==> src/rtl/phase_sequence_monitor.sv <==
// phase_sequence_monitor: checks one-hot p0..p3 rotation, locks after clean rotations, counts locked rotations, flags faults
// Optional feature macro: PHASE_MON_AUTORELOCK_EN (FAULT releases to IDLE after one cycle instead of waiting for clr)
module phase_sequence_monitor #(
    parameter int LOCK_ROTS = 2,
    parameter int CNT_W     = 16
) (
    input  logic             clk,
    input  logic             rst_n,
    input  logic             p0,
    input  logic             p1,
    input  logic             p2,
    input  logic             p3,
    input  logic             clr,
    output logic             locked,
    output logic [1:0]       phase_idx,
    output logic             err,
    output logic             err_sticky,
    output logic [1:0]       err_code,
    output logic [CNT_W-1:0] rot_cnt
);
    localparam logic [1:0] S_IDLE    = 2'd0;
    localparam logic [1:0] S_ACQUIRE = 2'd1;
    localparam logic [1:0] S_LOCKED  = 2'd2;
    localparam logic [1:0] S_FAULT   = 2'd3;
    localparam logic [3:0] LOCK_TARGET = 4'(LOCK_ROTS);

    logic [1:0]       r_state;
    logic [1:0]       r_prev_idx;
    logic [1:0]       r_phase_idx;
    logic [1:0]       r_err_code;
    logic [3:0]       r_good;
    logic             r_err;
    logic             r_err_sticky;
    logic [CNT_W-1:0] r_rot_cnt;

    logic [3:0] w_v;
    logic       w_onehot;
    logic [1:0] w_idx;
    logic [1:0] w_exp;
    logic       w_step_ok;
    logic       w_wrap;

    assign w_v       = {p3, p2, p1, p0};
    assign w_onehot  = $onehot(w_v);
    assign w_idx     = {w_v[3] | w_v[2], w_v[3] | w_v[1]};
    assign w_exp     = r_prev_idx + 2'd1;
    assign w_step_ok = w_onehot && (w_idx == w_exp);
    assign w_wrap    = w_step_ok && (w_idx == 2'd0);

    assign locked     = (r_state == S_LOCKED);
    assign phase_idx  = r_phase_idx;
    assign err        = r_err;
    assign err_sticky = r_err_sticky;
    assign err_code   = r_err_code;
    assign rot_cnt    = r_rot_cnt;

    // Sequence FSM plus status/counter registers; a fault on the same edge as clr overrides the clear
    always_ff @(posedge clk or negedge rst_n) begin
        if (!rst_n) begin
            r_state      <= S_IDLE;
            r_prev_idx   <= 2'd0;
            r_phase_idx  <= 2'd0;
            r_err_code   <= 2'b00;
            r_good       <= 4'd0;
            r_err        <= 1'b0;
            r_err_sticky <= 1'b0;
            r_rot_cnt    <= '0;
        end else begin
            r_err <= 1'b0;
            if (w_onehot)
                r_phase_idx <= w_idx;
            if (clr) begin
                r_err_sticky <= 1'b0;
                r_err_code   <= 2'b00;
                r_rot_cnt    <= '0;
            end
            case (r_state)
                S_IDLE: begin
                    if (w_onehot) begin
                        r_state    <= S_ACQUIRE;
                        r_prev_idx <= w_idx;
                        r_good     <= 4'd0;
                    end
                end
                S_ACQUIRE: begin
                    if (w_step_ok) begin
                        r_prev_idx <= w_idx;
                        if (w_wrap) begin
                            r_good <= r_good + 4'd1;
                            if (r_good + 4'd1 == LOCK_TARGET)
                                r_state <= S_LOCKED;
                        end
                    end else begin
                        r_state <= S_IDLE;
                        r_good  <= 4'd0;
                    end
                end
                S_LOCKED: begin
                    if (w_step_ok) begin
                        r_prev_idx <= w_idx;
                        if (w_wrap && !clr && !(&r_rot_cnt))
                            r_rot_cnt <= r_rot_cnt + CNT_W'(1);
                    end else begin
                        r_state      <= S_FAULT;
                        r_err        <= 1'b1;
                        r_err_sticky <= 1'b1;
                        r_err_code   <= w_onehot ? 2'b10 : 2'b01;
                    end
                end
                default: begin
`ifdef PHASE_MON_AUTORELOCK_EN
                    r_state <= S_IDLE;
`else
                    if (clr)
                        r_state <= S_IDLE;
`endif
                end
            endcase
        end
    end
endmodule

==> config.mk <==
export PLATFORM = asap7
export DESIGN_NAME = phase_sequence_monitor
export DESIGN_NICKNAME = d
export VERILOG_FILES = /design/src/rtl/phase_sequence_monitor.sv
export SDC_FILE = /design/constraint.sdc
export NUM_CORES = 1
export LEC_CHECK = 0
export BUFFER_PORTS_ARGS = -buffer_cell BUFx2_ASAP7_75t_R
export CAP_MARGIN = 20
export CORE_MARGIN = 1
export CORE_UTILIZATION = 35
export CORNER = TC
export CTS_CLUSTER_SIZE = 40
export DETAILED_ROUTE_END_ITERATION = 10
export HOLD_SLACK_MARGIN = 15.0
export PLACE_DENSITY_LB_ADDON = 0.3
export SYNTH_ARGS = -nofsm -noshare
export SYNTH_HDL_FRONTEND = slang
export SYNTH_SLANG_ARGS = --single-unit
==> constraint.sdc <==
# times in ps, capacitances in fF
create_clock -name clk -period 645 [get_ports clk]
set_input_delay 0 -clock clk [delete_from_list [all_inputs] [get_ports clk]]
set_output_delay 0 -clock clk [all_outputs]
set_load 1 [all_outputs]
==> results of run 1 <==
## routing by layer
metal  up-vias  global-route usage (%)
M1         857                       -
M2        1258                   14.04
M3         104                   10.65
M4          29                   1.795
M5           0                   2.174
M6           0                       0
M7           -                       0
## registers in the layout, summed over array words and instances (netlist names)
register	count
rot_cnt	16
r_good	4
err_code	2
phase_idx	2
r_prev_idx	2
r_state	2
err	1
err_sticky	1
## Yosys cell counts, drive strengths merged
| cell type | n | share of area (%) |
|---|---|---|
| OR3 | 14 | 4.4 |
| OA211 | 4 | 1.7 |
| AND3 | 17 | 5.3 |
| XNOR2 | 1 | 0.58 |
| AND5 | 2 | 0.84 |
| INV | 36 | 5.6 |
| AOI21 | 5 | 2.1 |
| AOI211 | 1 | 0.63 |
| TIEHI | 1 | 0.16 |
| OAI21 | 5 | 2.1 |
| NAND2 | 2 | 0.63 |
| OR4 | 3 | 1.1 |
| DFFASRHQN | 30 | 41 |
| NOR2 | 21 | 6.8 |
| NOR3 | 2 | 1.2 |
| AO21 | 12 | 3.8 |
| OR2 | 5 | 1.6 |
| AO32 | 3 | 1.3 |
| BUF | 8 | 2.5 |
| AO221 | 14 | 7.4 |
| OAI22 | 2 | 1.0 |
| OR5 | 2 | 0.84 |
| OA31 | 1 | 0.78 |
| AND4 | 4 | 1.5 |
| AND2 | 12 | 3.8 |
| OA21 | 5 | 1.8 |
## layout make-up
type / instances / area (um2)
timing repair buffer: 44 / 3.208
fill: 420 / 42.15
tap: 64 / 1.866
multi-input combinational: 137 / 14.22
sequential: 30 / 11.37
inverter: 36 / 1.575
clock buffer: 8 / 0.8165
tie: 30 / 1.312
## report_power, final
| part | internal (mW) | leakage (nW) | switching, mW |
|---|---|---|---|
| clock | 0.0210 | 0.955 | 0.0193 |
| sequential | 0.0457 | 4.41 | 0.00870 |
| combinational | 0.0238 | 19.3 | 0.0259 |
| total | 0.0904 | 24.6 | 0.0539 |
## worst paths after layout
kind	from	end	slack, ps	cells after the start
max reg2reg	rot_cnt[4]	rot_cnt[3]	225	6
min reg2reg	phase_idx[1]	phase_idx[1]	58	1
min in group asynchronous	rst_n	r_state[0]	27	5
max in group asynchronous	rst_n	rot_cnt[6]	581	5
max	rot_cnt[4]	rot_cnt[3]	225	6
min	p1	r_good[0]	19	4
## critical path, cell delays in order (launching register included)
cell,delay (ps)
DFFASRHQNx1,80
OR5x1,56
OR4x1,53
OR4x1,41
OA211x2,74
NOR2x2,50
AO221x2,43
## repair_timing
item	CTS	global route
endpoints found under the hold margin	50	0
hold buffers	15	0
gates resized for setup	0	0
setup endpoints to repair	0	0
## per-stage QoR
step	hold slack, ps	total power [mW]	std cells
global route	15.00	0.1499	349
floorplan	-21.16	0.09234	241
detailed placement	28.03	0.1025	326
global placement	28.41	0.1022	326
finish	18.52	0.1444	349
CTS	15.89	0.1447	349
## placed cells by master (no fill, tap or decap), types with 12 or more instances in the layout
master / Yosys / routed
BUFx2: 5 / 50
INVx1: 36 / 36
DFFASRHQNx1: 30 / 30
TIEHIx1: 1 / 30
NOR2x1: 20 / 20
AND3x1: 17 / 17
OR3x1: 14 / 14
AO221x1: 13 / 13
AND2x2: 12 / 12
AO21x1: 12 / 12
## cells by family (layout without fill, tap and decap cells)
kind of cell | count (synthesis) | count (layout) | synth area share [%]
AO/OA/AOI/OAI | 52 | 52 | 22.53
XOR/XNOR | 1 | 1 | 0.5750
buffers and inverters | 44 | 88 | 8.102
flip-flops | 30 | 30 | 40.77
other | 1 | 30 | 0.1568
AND/OR/NAND/NOR | 84 | 84 | 27.86
==> summary.txt, run 1 <==
Power
  – Leak pwr: 24.62 nW
  – Max rail drop VDD: 0.9687 mV
  – Pwr dens: 4201 nW/um2

Clocking
  – Clock insertion delay at the later pin of the skew report: 52 ps
  – Number of buffers created by CTS: 5
  – Number of buffers inserted to repair setup after CTS: 0
  – Root Driver: BUFx2
  – TritonCTS clock tree: built
  – Longest Clk Path Bufs: 2
  – Clock sink count: 30
  – H-Tree Level Count: 2
  – Clock slew seen by the registers of the worst setup and hold paths: 31 ps

Route
  – M4 wire length: 37 um
  – First-pass detailed-route iteration total: 4
  – Top layer used by detailed routing: M5
  – Post-detailed-route wirelength per cell: 1.628 um
  – Number of remaining DRC errors: 0
  – Vias: 2248
  – Total routed wire length on the M2 layer: 238 um
  – Via density per instance: 6.441
  – Routed wire length: 568 um
  – M3 wire len: 272 um
  – Count of nets left with antenna violations after detail routing: 0
  – Number of DRC violations after detailed-routing iteration 0: 85

Run status
  – Run status: completed

Yosys
  – Count of distinct cell types in the synthesized netlist: 30
  – Synthesized area: 27.89 um2
  – Ys Warns: 1
  – Cells after synthesis: 212
  – Synthesized flop and latch total: 30
  – Synthesized area per cell: 0.1316 um2
  – Portion of the post-synthesis area used by sequential elements: 40.77%

Floorplanning
  – Row Count: 32
  – Height of the die: 10.93 um
  – Die area: 119.4 um2
  – Number of primary I/O pins: 30
  – Die extent in x: 10.93 um
  – Starting density of the core: 36.45%
  – Core Footprint: 76.52 um2

Placed design
  – Buffers added on ports: 29
  – Worst Setup Slack post-DPL: 232.4 ps
  – Post-detail-place hpwl: 406.9 um
  – Post-detailed-placement cell area: 32.46 um2
  – GP Congestion: 0.5236

Timing
  – Worst rel slew slack: 57.28%
  – Fmax: 2.378 GHz
  – Setup TNS Final: 0 ps
  – Setup repair after global routing missed its margin: no
  – Final Skew: 5.900 ps
  – Fin. Hold Viols: 0
  – Slew @ Worst Pin: 136.7 ps
  – Post-route worst setup slack: 224.5 ps
  – Final count of negative-setup-slack endpoints: 0
  – Portion of the clock cycle consumed by the worst path in the final layout: 65.19%
  – Number of pins exceeding their max-slew limit in the final report: 0
  – Final critical delay including setup and external delays: 420.5 ps

Worst setup path
  – Arrival time reported for the critical path endpoint: 453 ps
  – Crit path max fanout: 31
  – Req. time, crit path: 677 ps
  – Worst Setup Start Kind: flop
  – Type of element capturing the critical path: flop
  – Critical path class: flop to flop

Flow run
  – Total of max-cap violations: 0

GRT
  – All-layer global routing usage: 5.827%
  – Grt total ovfl: 0
  – Pin count of the biggest net entering global routing: 32
  – Number of global-route vias before repair: 2009
  – Global-route wire length before repair: 914 um

Finish
  – Diodes inserted: 0
  – Layout overhead on the synthesized area: 23.21%
  – Fraction of the core area covered by cells at the end of the flow: 44.91%
  – # nets final: 291
  – Cell area after layout: 34.37 um2
  – Fraction of final layout cells sized beyond drive strength 1: 28.77%

Hold path
  – Hold Crit Class: primary input to flop
(Power assumes the default switching activity.)
==> run 2, diff against run 1 <==
--- a/config.mk
+++ b/config.mk
@@ -5,6 +5,7 @@
 export SDC_FILE = /design/constraint.sdc
 export NUM_CORES = 1
 export LEC_CHECK = 0
+export ABC_AREA = 1
 export BUFFER_PORTS_ARGS = -buffer_cell BUFx2_ASAP7_75t_R
 export CAP_MARGIN = 20
 export CORE_MARGIN = 1
==> constraint.sdc (replaced) <==
# times in ps, capacitances in fF
create_clock -name clk -period 354 [get_ports clk]
set_input_delay 0 -clock clk [delete_from_list [all_inputs] [get_ports clk]]
set_output_delay 0 -clock clk [all_outputs]
set_load 1 [all_outputs]
==> summary.txt, run 2 <==
Route
  – Via density per instance: 5.458 (-15%)
  – First-pass detailed-route iteration total: 2 (-2)
  – Count of nets left with antenna violations after detail routing: 0 (unchanged)
  – Number of DRC violations after detailed-routing iteration 0: 27 (-68%)
  – Vias: 2254 (+0.27%)
  – Number of remaining DRC errors: 0 (unchanged)
  – Routed wire length: 556 um (-2.1%)
  – Post-detailed-route wirelength per cell: 1.346 um (-17%)

Finish
  – Most used cells in the layout excluding fill and tap cells: BUFx2, NOR2x1, INVx1, NAND2x1
  – Fraction of final layout cells sized beyond drive strength 1: 28.45% (-0.33 points)
  – Multi-input gate area: 19.62 um2 (+38%)
  – Filler cell count: 509 (+21%)
  – Diodes inserted: 0 (unchanged)
  – Non-Filler Instances: 413 (+18%)
  – Footprint of the flip-flops and latches: 11.37 um2 (unchanged)
  – # nets final: 347 (+19%)
  – Most common cell after layout, fill and taps aside: BUFx2
  – Max reg flops: 16 (unchanged)
  – Cell area after layout: 40.72 um2 (+18%)
  – Layout overhead on the synthesized area: 21.12%

Worst setup path
  – Launch point of the worst reg-to-reg path: r_prev_idx[0]
  – End of the worst register-to-register path: rot_cnt[15]
  – Count of cells along the worst register-to-register path: 9 (+3)
  – Critical path class: flop to flop
  – Worst Setup Start Kind: flop
  – Type of element capturing the critical path: flop
  – Flop2flop setup slack: 22 ps (-202 ps)
  – Req. time, crit path: 389 ps (-288 ps)
  – Crit path max fanout: 28 (-9.7%)
  – Arrival time reported for the critical path endpoint: 366 ps (-86 ps)

Placed design
  – Post-detailed-placement cell area: 38.78 um2 (+19%)
  – Worst Setup Slack post-DPL: 25.09 ps (-207.3 ps)
  – Cell count after placement: 390 (+20%)
  – Post-detail-place hpwl: 417.2 um (+2.5%)
  – Buffers added on ports: 29 (unchanged)
  – GP Congestion: 0.5124 (-2.1%)

GRT
  – Grt total ovfl: 0 (unchanged)
  – Global-route wire length before repair: 932 um (+2.0%)
  – All-layer global routing usage: 5.114% (-0.71 points)
  – Pin count of the biggest net entering global routing: 31 (-3.1%)
  – Number of global-route vias before repair: 2151 (+7.1%)

Run status
  – Run status: completed

Yosys
  – Synthesized area: 33.62 um2 (+21%)
  – Main flop type after synthesis: DFFASRHQNx1
  – Top post-synthesis cells by area: DFFASRHQNx1, NOR2x1, NAND2x1, OAI21x1, XOR2x2
  – Most numerous cell types in the synthesized netlist: NOR2x1, INVx1, NAND2x1
  – Synth top area share: 33.82% (-6.9 points)
  – Cells after synthesis: 262 (+24%)
  – Synthesized flop and latch total: 30 (unchanged)
  – Ys Warns: 1 (unchanged)
  – Portion of the post-synthesis area used by sequential elements: 33.82% (-6.9 points)
  – Cell with the most instances after synthesis: NOR2x1
  – Top cell type by total area after synthesis: DFFASRHQNx1
  – Count of distinct cell types in the synthesized netlist: 26 (-13%)
  – Synthesized area per cell: 0.1283 um2 (-2.5%)
  – Share of synthesized registers carrying an async set or reset: 100.0% (unchanged)

Timing
  – Slew @ Worst Pin: 137.5 ps (+0.8191 ps)
  – Number of pins exceeding their max-slew limit in the final report: 0 (unchanged)
  – Fin. Hold Viols: 0 (unchanged)
  – Post-route worst setup slack: 22.44 ps (-202.1 ps)
  – Final count of negative-setup-slack endpoints: 0 (unchanged)
  – Fmax: 3.016 GHz (+27%)
  – Final Skew: 5.194 ps (-0.7065 ps)
  – Worst rel slew slack: 57.03% (-0.26 points)
  – Final critical delay including setup and external delays: 331.6 ps (-88.92 ps)
  – Setup repair after global routing missed its margin: no
  – Setup TNS Final: 0 ps (unchanged)
  – Portion of the clock cycle consumed by the worst path in the final layout: 93.66% (+28 points)

Floorplanning
  – Core Footprint: 95.00 um2 (+24%)
  – Die area: 139.3 um2 (+17%)
  – Die extent in x: 11.80 um (+8.0%)
  – Number of primary I/O pins: 30 (unchanged)
  – Height of the die: 11.80 um (+8.0%)
  – Starting density of the core: 35.39% (-1.1 points)
  – Row Count: 36 (+13%)

Clocking
  – Clock sink count: 30 (unchanged)
  – Longest Clk Path Bufs: 2 (unchanged)
  – Clock insertion delay at the later pin of the skew report: 53 ps (about the same)
  – CTS-repair resized insts: 0 (unchanged)
  – Root Driver: BUFx2
  – TritonCTS clock tree: built
  – Number of buffers created by CTS: 5 (unchanged)
  – H-Tree Level Count: 2 (unchanged)
  – Clock slew seen by the registers of the worst setup and hold paths: 31 ps (about the same)

Hold path
  – Launch point of the worst hold path: p3
  – Capture endpoint of the worst hold path: phase_idx[0]
  – Hold Crit Class: primary input to flop
  – Count of cells along the worst hold path: 6 (+2)

Power
  – Leak pwr: 30.32 nW (+23%)
  – Post-layout power: 349.3 uW (+140%)
  – Pwr dens: 8578 nW/um2 (+100%)
  – Max rail drop VDD: 2.411 mV (+150%)

Flow run
  – Total of max-cap violations: 0 (unchanged)
-- run 2: logic make-up after synthesis --
family,synth area share (%)
xor+xnor,7.719
compound gates,13.62
flops,33.82
buf+inv,7.676
simple gates,37.03
other cells,0.1301
-- run 2: critical path, cell delays in order, from the launching register on --
cell and delay (ps):
DFFASRHQNx1 83, XOR2x1 37, XOR2x1 32, NOR2x2 23, NAND2x2 20, NOR2x2 22, NAND2x2 15, BUFx6f 41
NOR2x1 22, NOR2x1 13
-- run 2: worst max path at each step --
stage                             start          end  slack, ps  cells after the start
after floorplan              rot_cnt[0]  rot_cnt[14]         36                      9
after global placement       rot_cnt[1]   rot_cnt[7]         29                      9
after detailed placement  r_prev_idx[0]   rot_cnt[6]         25                      9
after CTS                 r_prev_idx[0]  rot_cnt[15]         21                      9
after global routing      r_prev_idx[0]  rot_cnt[15]          8                      9
final                     r_prev_idx[0]  rot_cnt[15]         22                      9
-- run 2: stage by stage --
step	hold slack, ps	utilization [%]
2_1_floorplan	-21.16	-
3_3_place_gp	28.26	40.82
3_5_place_dp	29.44	40.82
4_1_cts	16.89	42.86
5_1_grt	17.62	42.86
6_report	18.75	42.86
-- run 2: where the power goes --
group,total (mW),internal [mW],switching (mW)
registers,0.106,0.0887,0.0168
clock network,0.0772,0.0391,0.0381
logic,0.167,0.0629,0.104
-- run 2: area by class of cell --
type / instances / area share, %
clock buffer: 7 / 1.898
clock inverter: 1 / 0.1790
tap: 72 / 5.156
multi-input combinational: 182 / 48.19
sequential: 30 / 27.93
inverter: 45 / 4.977
timing repair buffer: 46 / 8.450
tie: 30 / 3.222
-- run 2: what timing repair did --
action	CTS	global route
setup buffers	0	0
hold buffers	15	0
endpoints found under the hold margin	36	0
-- run 2: per-layer routing --
| metal | routed length, um | up-vias | GRT usage [%] |
|---|---|---|---|
| M6 | 0 | 0 | 0 |
| M1 | - | 920 | - |
| M2 | 226 | 1227 | 11.39 |
| M7 | 0 | - | 0 |
| M5 | 13 | 0 | 1.175 |
| M3 | 272 | 89 | 10.49 |
| M4 | 44 | 18 | 1.861 |
==> run 3, diff against run 2 <==
--- a/config.mk
+++ b/config.mk
@@ -6,8 +6,10 @@
 export NUM_CORES = 1
 export LEC_CHECK = 0
 export ABC_AREA = 1
+export ABC_CLOCK_PERIOD_IN_PS = 354
 export BUFFER_PORTS_ARGS = -buffer_cell BUFx2_ASAP7_75t_R
 export CAP_MARGIN = 20
+export CORE_ASPECT_RATIO = 2
 export CORE_MARGIN = 1
 export CORE_UTILIZATION = 35
 export CORNER = TC
@@ -15,6 +17,7 @@
 export DETAILED_ROUTE_END_ITERATION = 10
 export HOLD_SLACK_MARGIN = 15.0
 export PLACE_DENSITY_LB_ADDON = 0.3
+export REMOVE_ABC_BUFFERS = 1
 export SYNTH_ARGS = -nofsm -noshare
 export SYNTH_HDL_FRONTEND = slang
 export SYNTH_SLANG_ARGS = --single-unit
==> summary.txt, run 3 (synthesized netlist as in run 2, its figures left out) <==
Route
  – Via density per instance: 5.048 (-7.5%)
  – First-pass detailed-route iteration total: 2 (unchanged)
  – Post-detailed-route wirelength per cell: 1.272 um (-5.5%)
  – Count of nets left with antenna violations after detail routing: 0 (unchanged)
  – Number of DRC violations after detailed-routing iteration 0: 50 (+85%)
  – Vias: 2226 (-1.2%)
  – Number of remaining DRC errors: 0 (unchanged)
  – Routed wire length: 561 um (+0.90%)

Finish
  – Footprint of the flip-flops and latches: 11.37 um2 (unchanged)
  – Non-Filler Instances: 441 (+6.8%)
  – Multi-input gate area: 19.62 um2 (unchanged)
  – Cell area after layout: 41.33 um2 (+1.5%)
  – Fraction of final layout cells sized beyond drive strength 1: 28.02% (-0.42 points)
  – Layout overhead on the synthesized area: 22.94%
  – Most used cells in the layout excluding fill and tap cells: NOR2x1, BUFx2, INVx1, NAND2x1
  – # nets final: 346 (-0.29%)
  – Max reg flops: 16 (unchanged)
  – Diodes inserted: 0 (unchanged)
  – Filler cell count: 499 (-2.0%)

Worst setup path
  – Arrival time reported for the critical path endpoint: 366 ps (about the same)
  – Sequence of cells on the critical path: XOR2x1, XOR2x1, NOR2x2, NAND2x2, NOR2x2, NAND2x2, BUFx6f, NAND2x1, OAI21x1
  – Launch point of the worst reg-to-reg path: r_prev_idx[0]
  – End of the worst register-to-register path: rot_cnt[5]
  – Type of element capturing the critical path: flop
  – Req. time, crit path: 388 ps (about the same)
  – Count of cells along the worst register-to-register path: 9 (unchanged)
  – Worst Setup Start Kind: flop
  – Crit path max fanout: 28 (unchanged)
  – Critical path class: flop to flop
  – Slowest library cell on the worst path: DFFASRHQNx1
  – Flop2flop setup slack: 22 ps (about the same)
  – CP max stage delay: 79 ps (-4 ps)

Power
  – Leak pwr: 29.95 nW (-1.2%)
  – Max rail drop VDD: 2.624 mV (+8.8%)
  – Pwr dens: 8104 nW/um2 (-5.5%)

Floorplanning
  – Die extent in x: 8.930 um (-24%)
  – Die area: 141.6 um2 (+1.7%)
  – Row Count: 51 (+42%)
  – Number of primary I/O pins: 30 (unchanged)
  – Starting density of the core: 35.60% (+0.21 points)
  – Core Footprint: 94.43 um2 (-0.60%)
  – Height of the die: 15.86 um (+34%)

Placed design
  – GP Congestion: 0.5064 (-1.2%)
  – Cell count after placement: 420 (+7.7%)
  – Post-detail-place hpwl: 422.1 um (+1.2%)
  – Post-detailed-placement cell area: 39.66 um2 (+2.3%)
  – Buffers added on ports: 29 (unchanged)

GRT
  – Number of global-route vias before repair: 2240 (+4.1%)
  – Grt total ovfl: 0 (unchanged)
  – Global-route wire length before repair: 970 um (+4.1%)
  – All-layer global routing usage: 5.379% (+0.27 points)
  – Pin count of the biggest net entering global routing: 31 (unchanged)

Timing
  – Setup repair after global routing missed its margin: no
  – Fmax: 3.009 GHz (-0.23%)
  – Final critical delay including setup and external delays: 332.3 ps (+0.7531 ps)
  – Worst rel slew slack: 58.21% (+1.2 points)
  – Setup TNS Final: 0 ps (unchanged)
  – Number of pins exceeding their max-slew limit in the final report: 0 (unchanged)
  – Slew @ Worst Pin: 133.7 ps (-3.769 ps)
  – Fin. Hold Viols: 0 (unchanged)
  – Portion of the clock cycle consumed by the worst path in the final layout: 93.87% (+0.21 points)
  – Final count of negative-setup-slack endpoints: 0 (unchanged)
  – Final Skew: 2.443 ps (-2.751 ps)
  – Hold_ws: 21.06 ps (+2.315 ps)

Run status
  – Run status: completed

Clocking
  – TritonCTS clock tree: built
  – Number of buffers created by CTS: 5 (unchanged)
  – Clock insertion delay at the later pin of the skew report: 53 ps (about the same)
  – Root Driver: BUFx4
  – H-Tree Level Count: 2 (unchanged)
  – Clock slew seen by the registers of the worst setup and hold paths: 19 ps (-12 ps)
  – Longest Clk Path Bufs: 2 (unchanged)
  – Number of buffers inserted to repair setup after CTS: 0 (unchanged)
  – Clock sink count: 30 (unchanged)

Hold path
  – Count of cells along the worst hold path: 3 (-3)
  – Hold Crit Class: primary input to flop
  – Launch point of the worst hold path: clr
  – Capture endpoint of the worst hold path: err_code[1]

Flow run
  – Total of max-cap violations: 0 (unchanged)
[run 3: changes by cell type in the layout (fill, tap and decap cells not counted), sizes merged]
cell  before  now
BUF       53   52
INV       46   45
[run 3: worst max-delay path by stage]
stage / to / start / cells after the start
after detailed placement: rot_cnt[4] / r_prev_idx[0] / 9
after CTS: rot_cnt[15] / r_prev_idx[0] / 9
after floorplan: rot_cnt[15] / rot_cnt[0] / 8
after global routing: rot_cnt[15] / r_prev_idx[0] / 9
final: rot_cnt[5] / r_prev_idx[0] / 9
after global placement: rot_cnt[4] / r_prev_idx[0] / 9
[run 3: worst max-delay path: cells and delay by family, from the launching register on]
family                    cells  cell delay [ps]
AOI/OAI and AO/OA             1               11
xor gates and xnor gates      2               69
buffers and inverters         1               38
DFF                           1               79
and+or+nand+nor               5               99
[run 3: timing repair]
item	in CTS	in global routing
resized for setup	0	0
endpoints found under the hold margin	34	0
hold buffers	14	0
[run 3: final cells by class]
type                            count  share of cell area [%]
Tap cell                          102                   7.196
Clock buffer                        7                   1.587
Timing Repair Buffer               45                   8.148
Inverter                           45                   4.903
Multi-Input combinational cell    182                   47.48
Tie cell                           30                   3.175
Sequential cell                    30                   27.51
[run 3: layer usage]
| metal | up-vias | share of wire (%) | wire length [um] | track usage, % |
|---|---|---|---|---|
| M7 | - | 0 | 0 | 0 |
| M6 | 0 | 0 | 0 | 0 |
| M5 | 0 | 2.5 | 14 | 1.692 |
| M4 | 18 | 7.0 | 39 | 2.050 |
| M3 | 63 | 52 | 292 | 11.31 |
| M2 | 1228 | 38 | 215 | 11.14 |
| M1 | 917 | - | - | - |
[run 3: per-stage QoR]
step	utilization (%)	setup slack, ps	power [mW]
final	43.77	21.69	0.3350
after global routing	43.77	15.28	0.3522
after CTS	43.77	25.50	0.3384
after detailed placement	41.99	26.38	0.2713
after global placement	41.99	30.02	0.2689
after floorplan	-	-6.636	0.2439
[run 3: where the power goes]
group	total [mW]	leakage, nW	switching, mW	internal (mW)
registers	0.105	4.50	0.0163	0.0892
logic	0.166	24.7	0.103	0.0628
clock network	0.0632	0.733	0.0322	0.0310
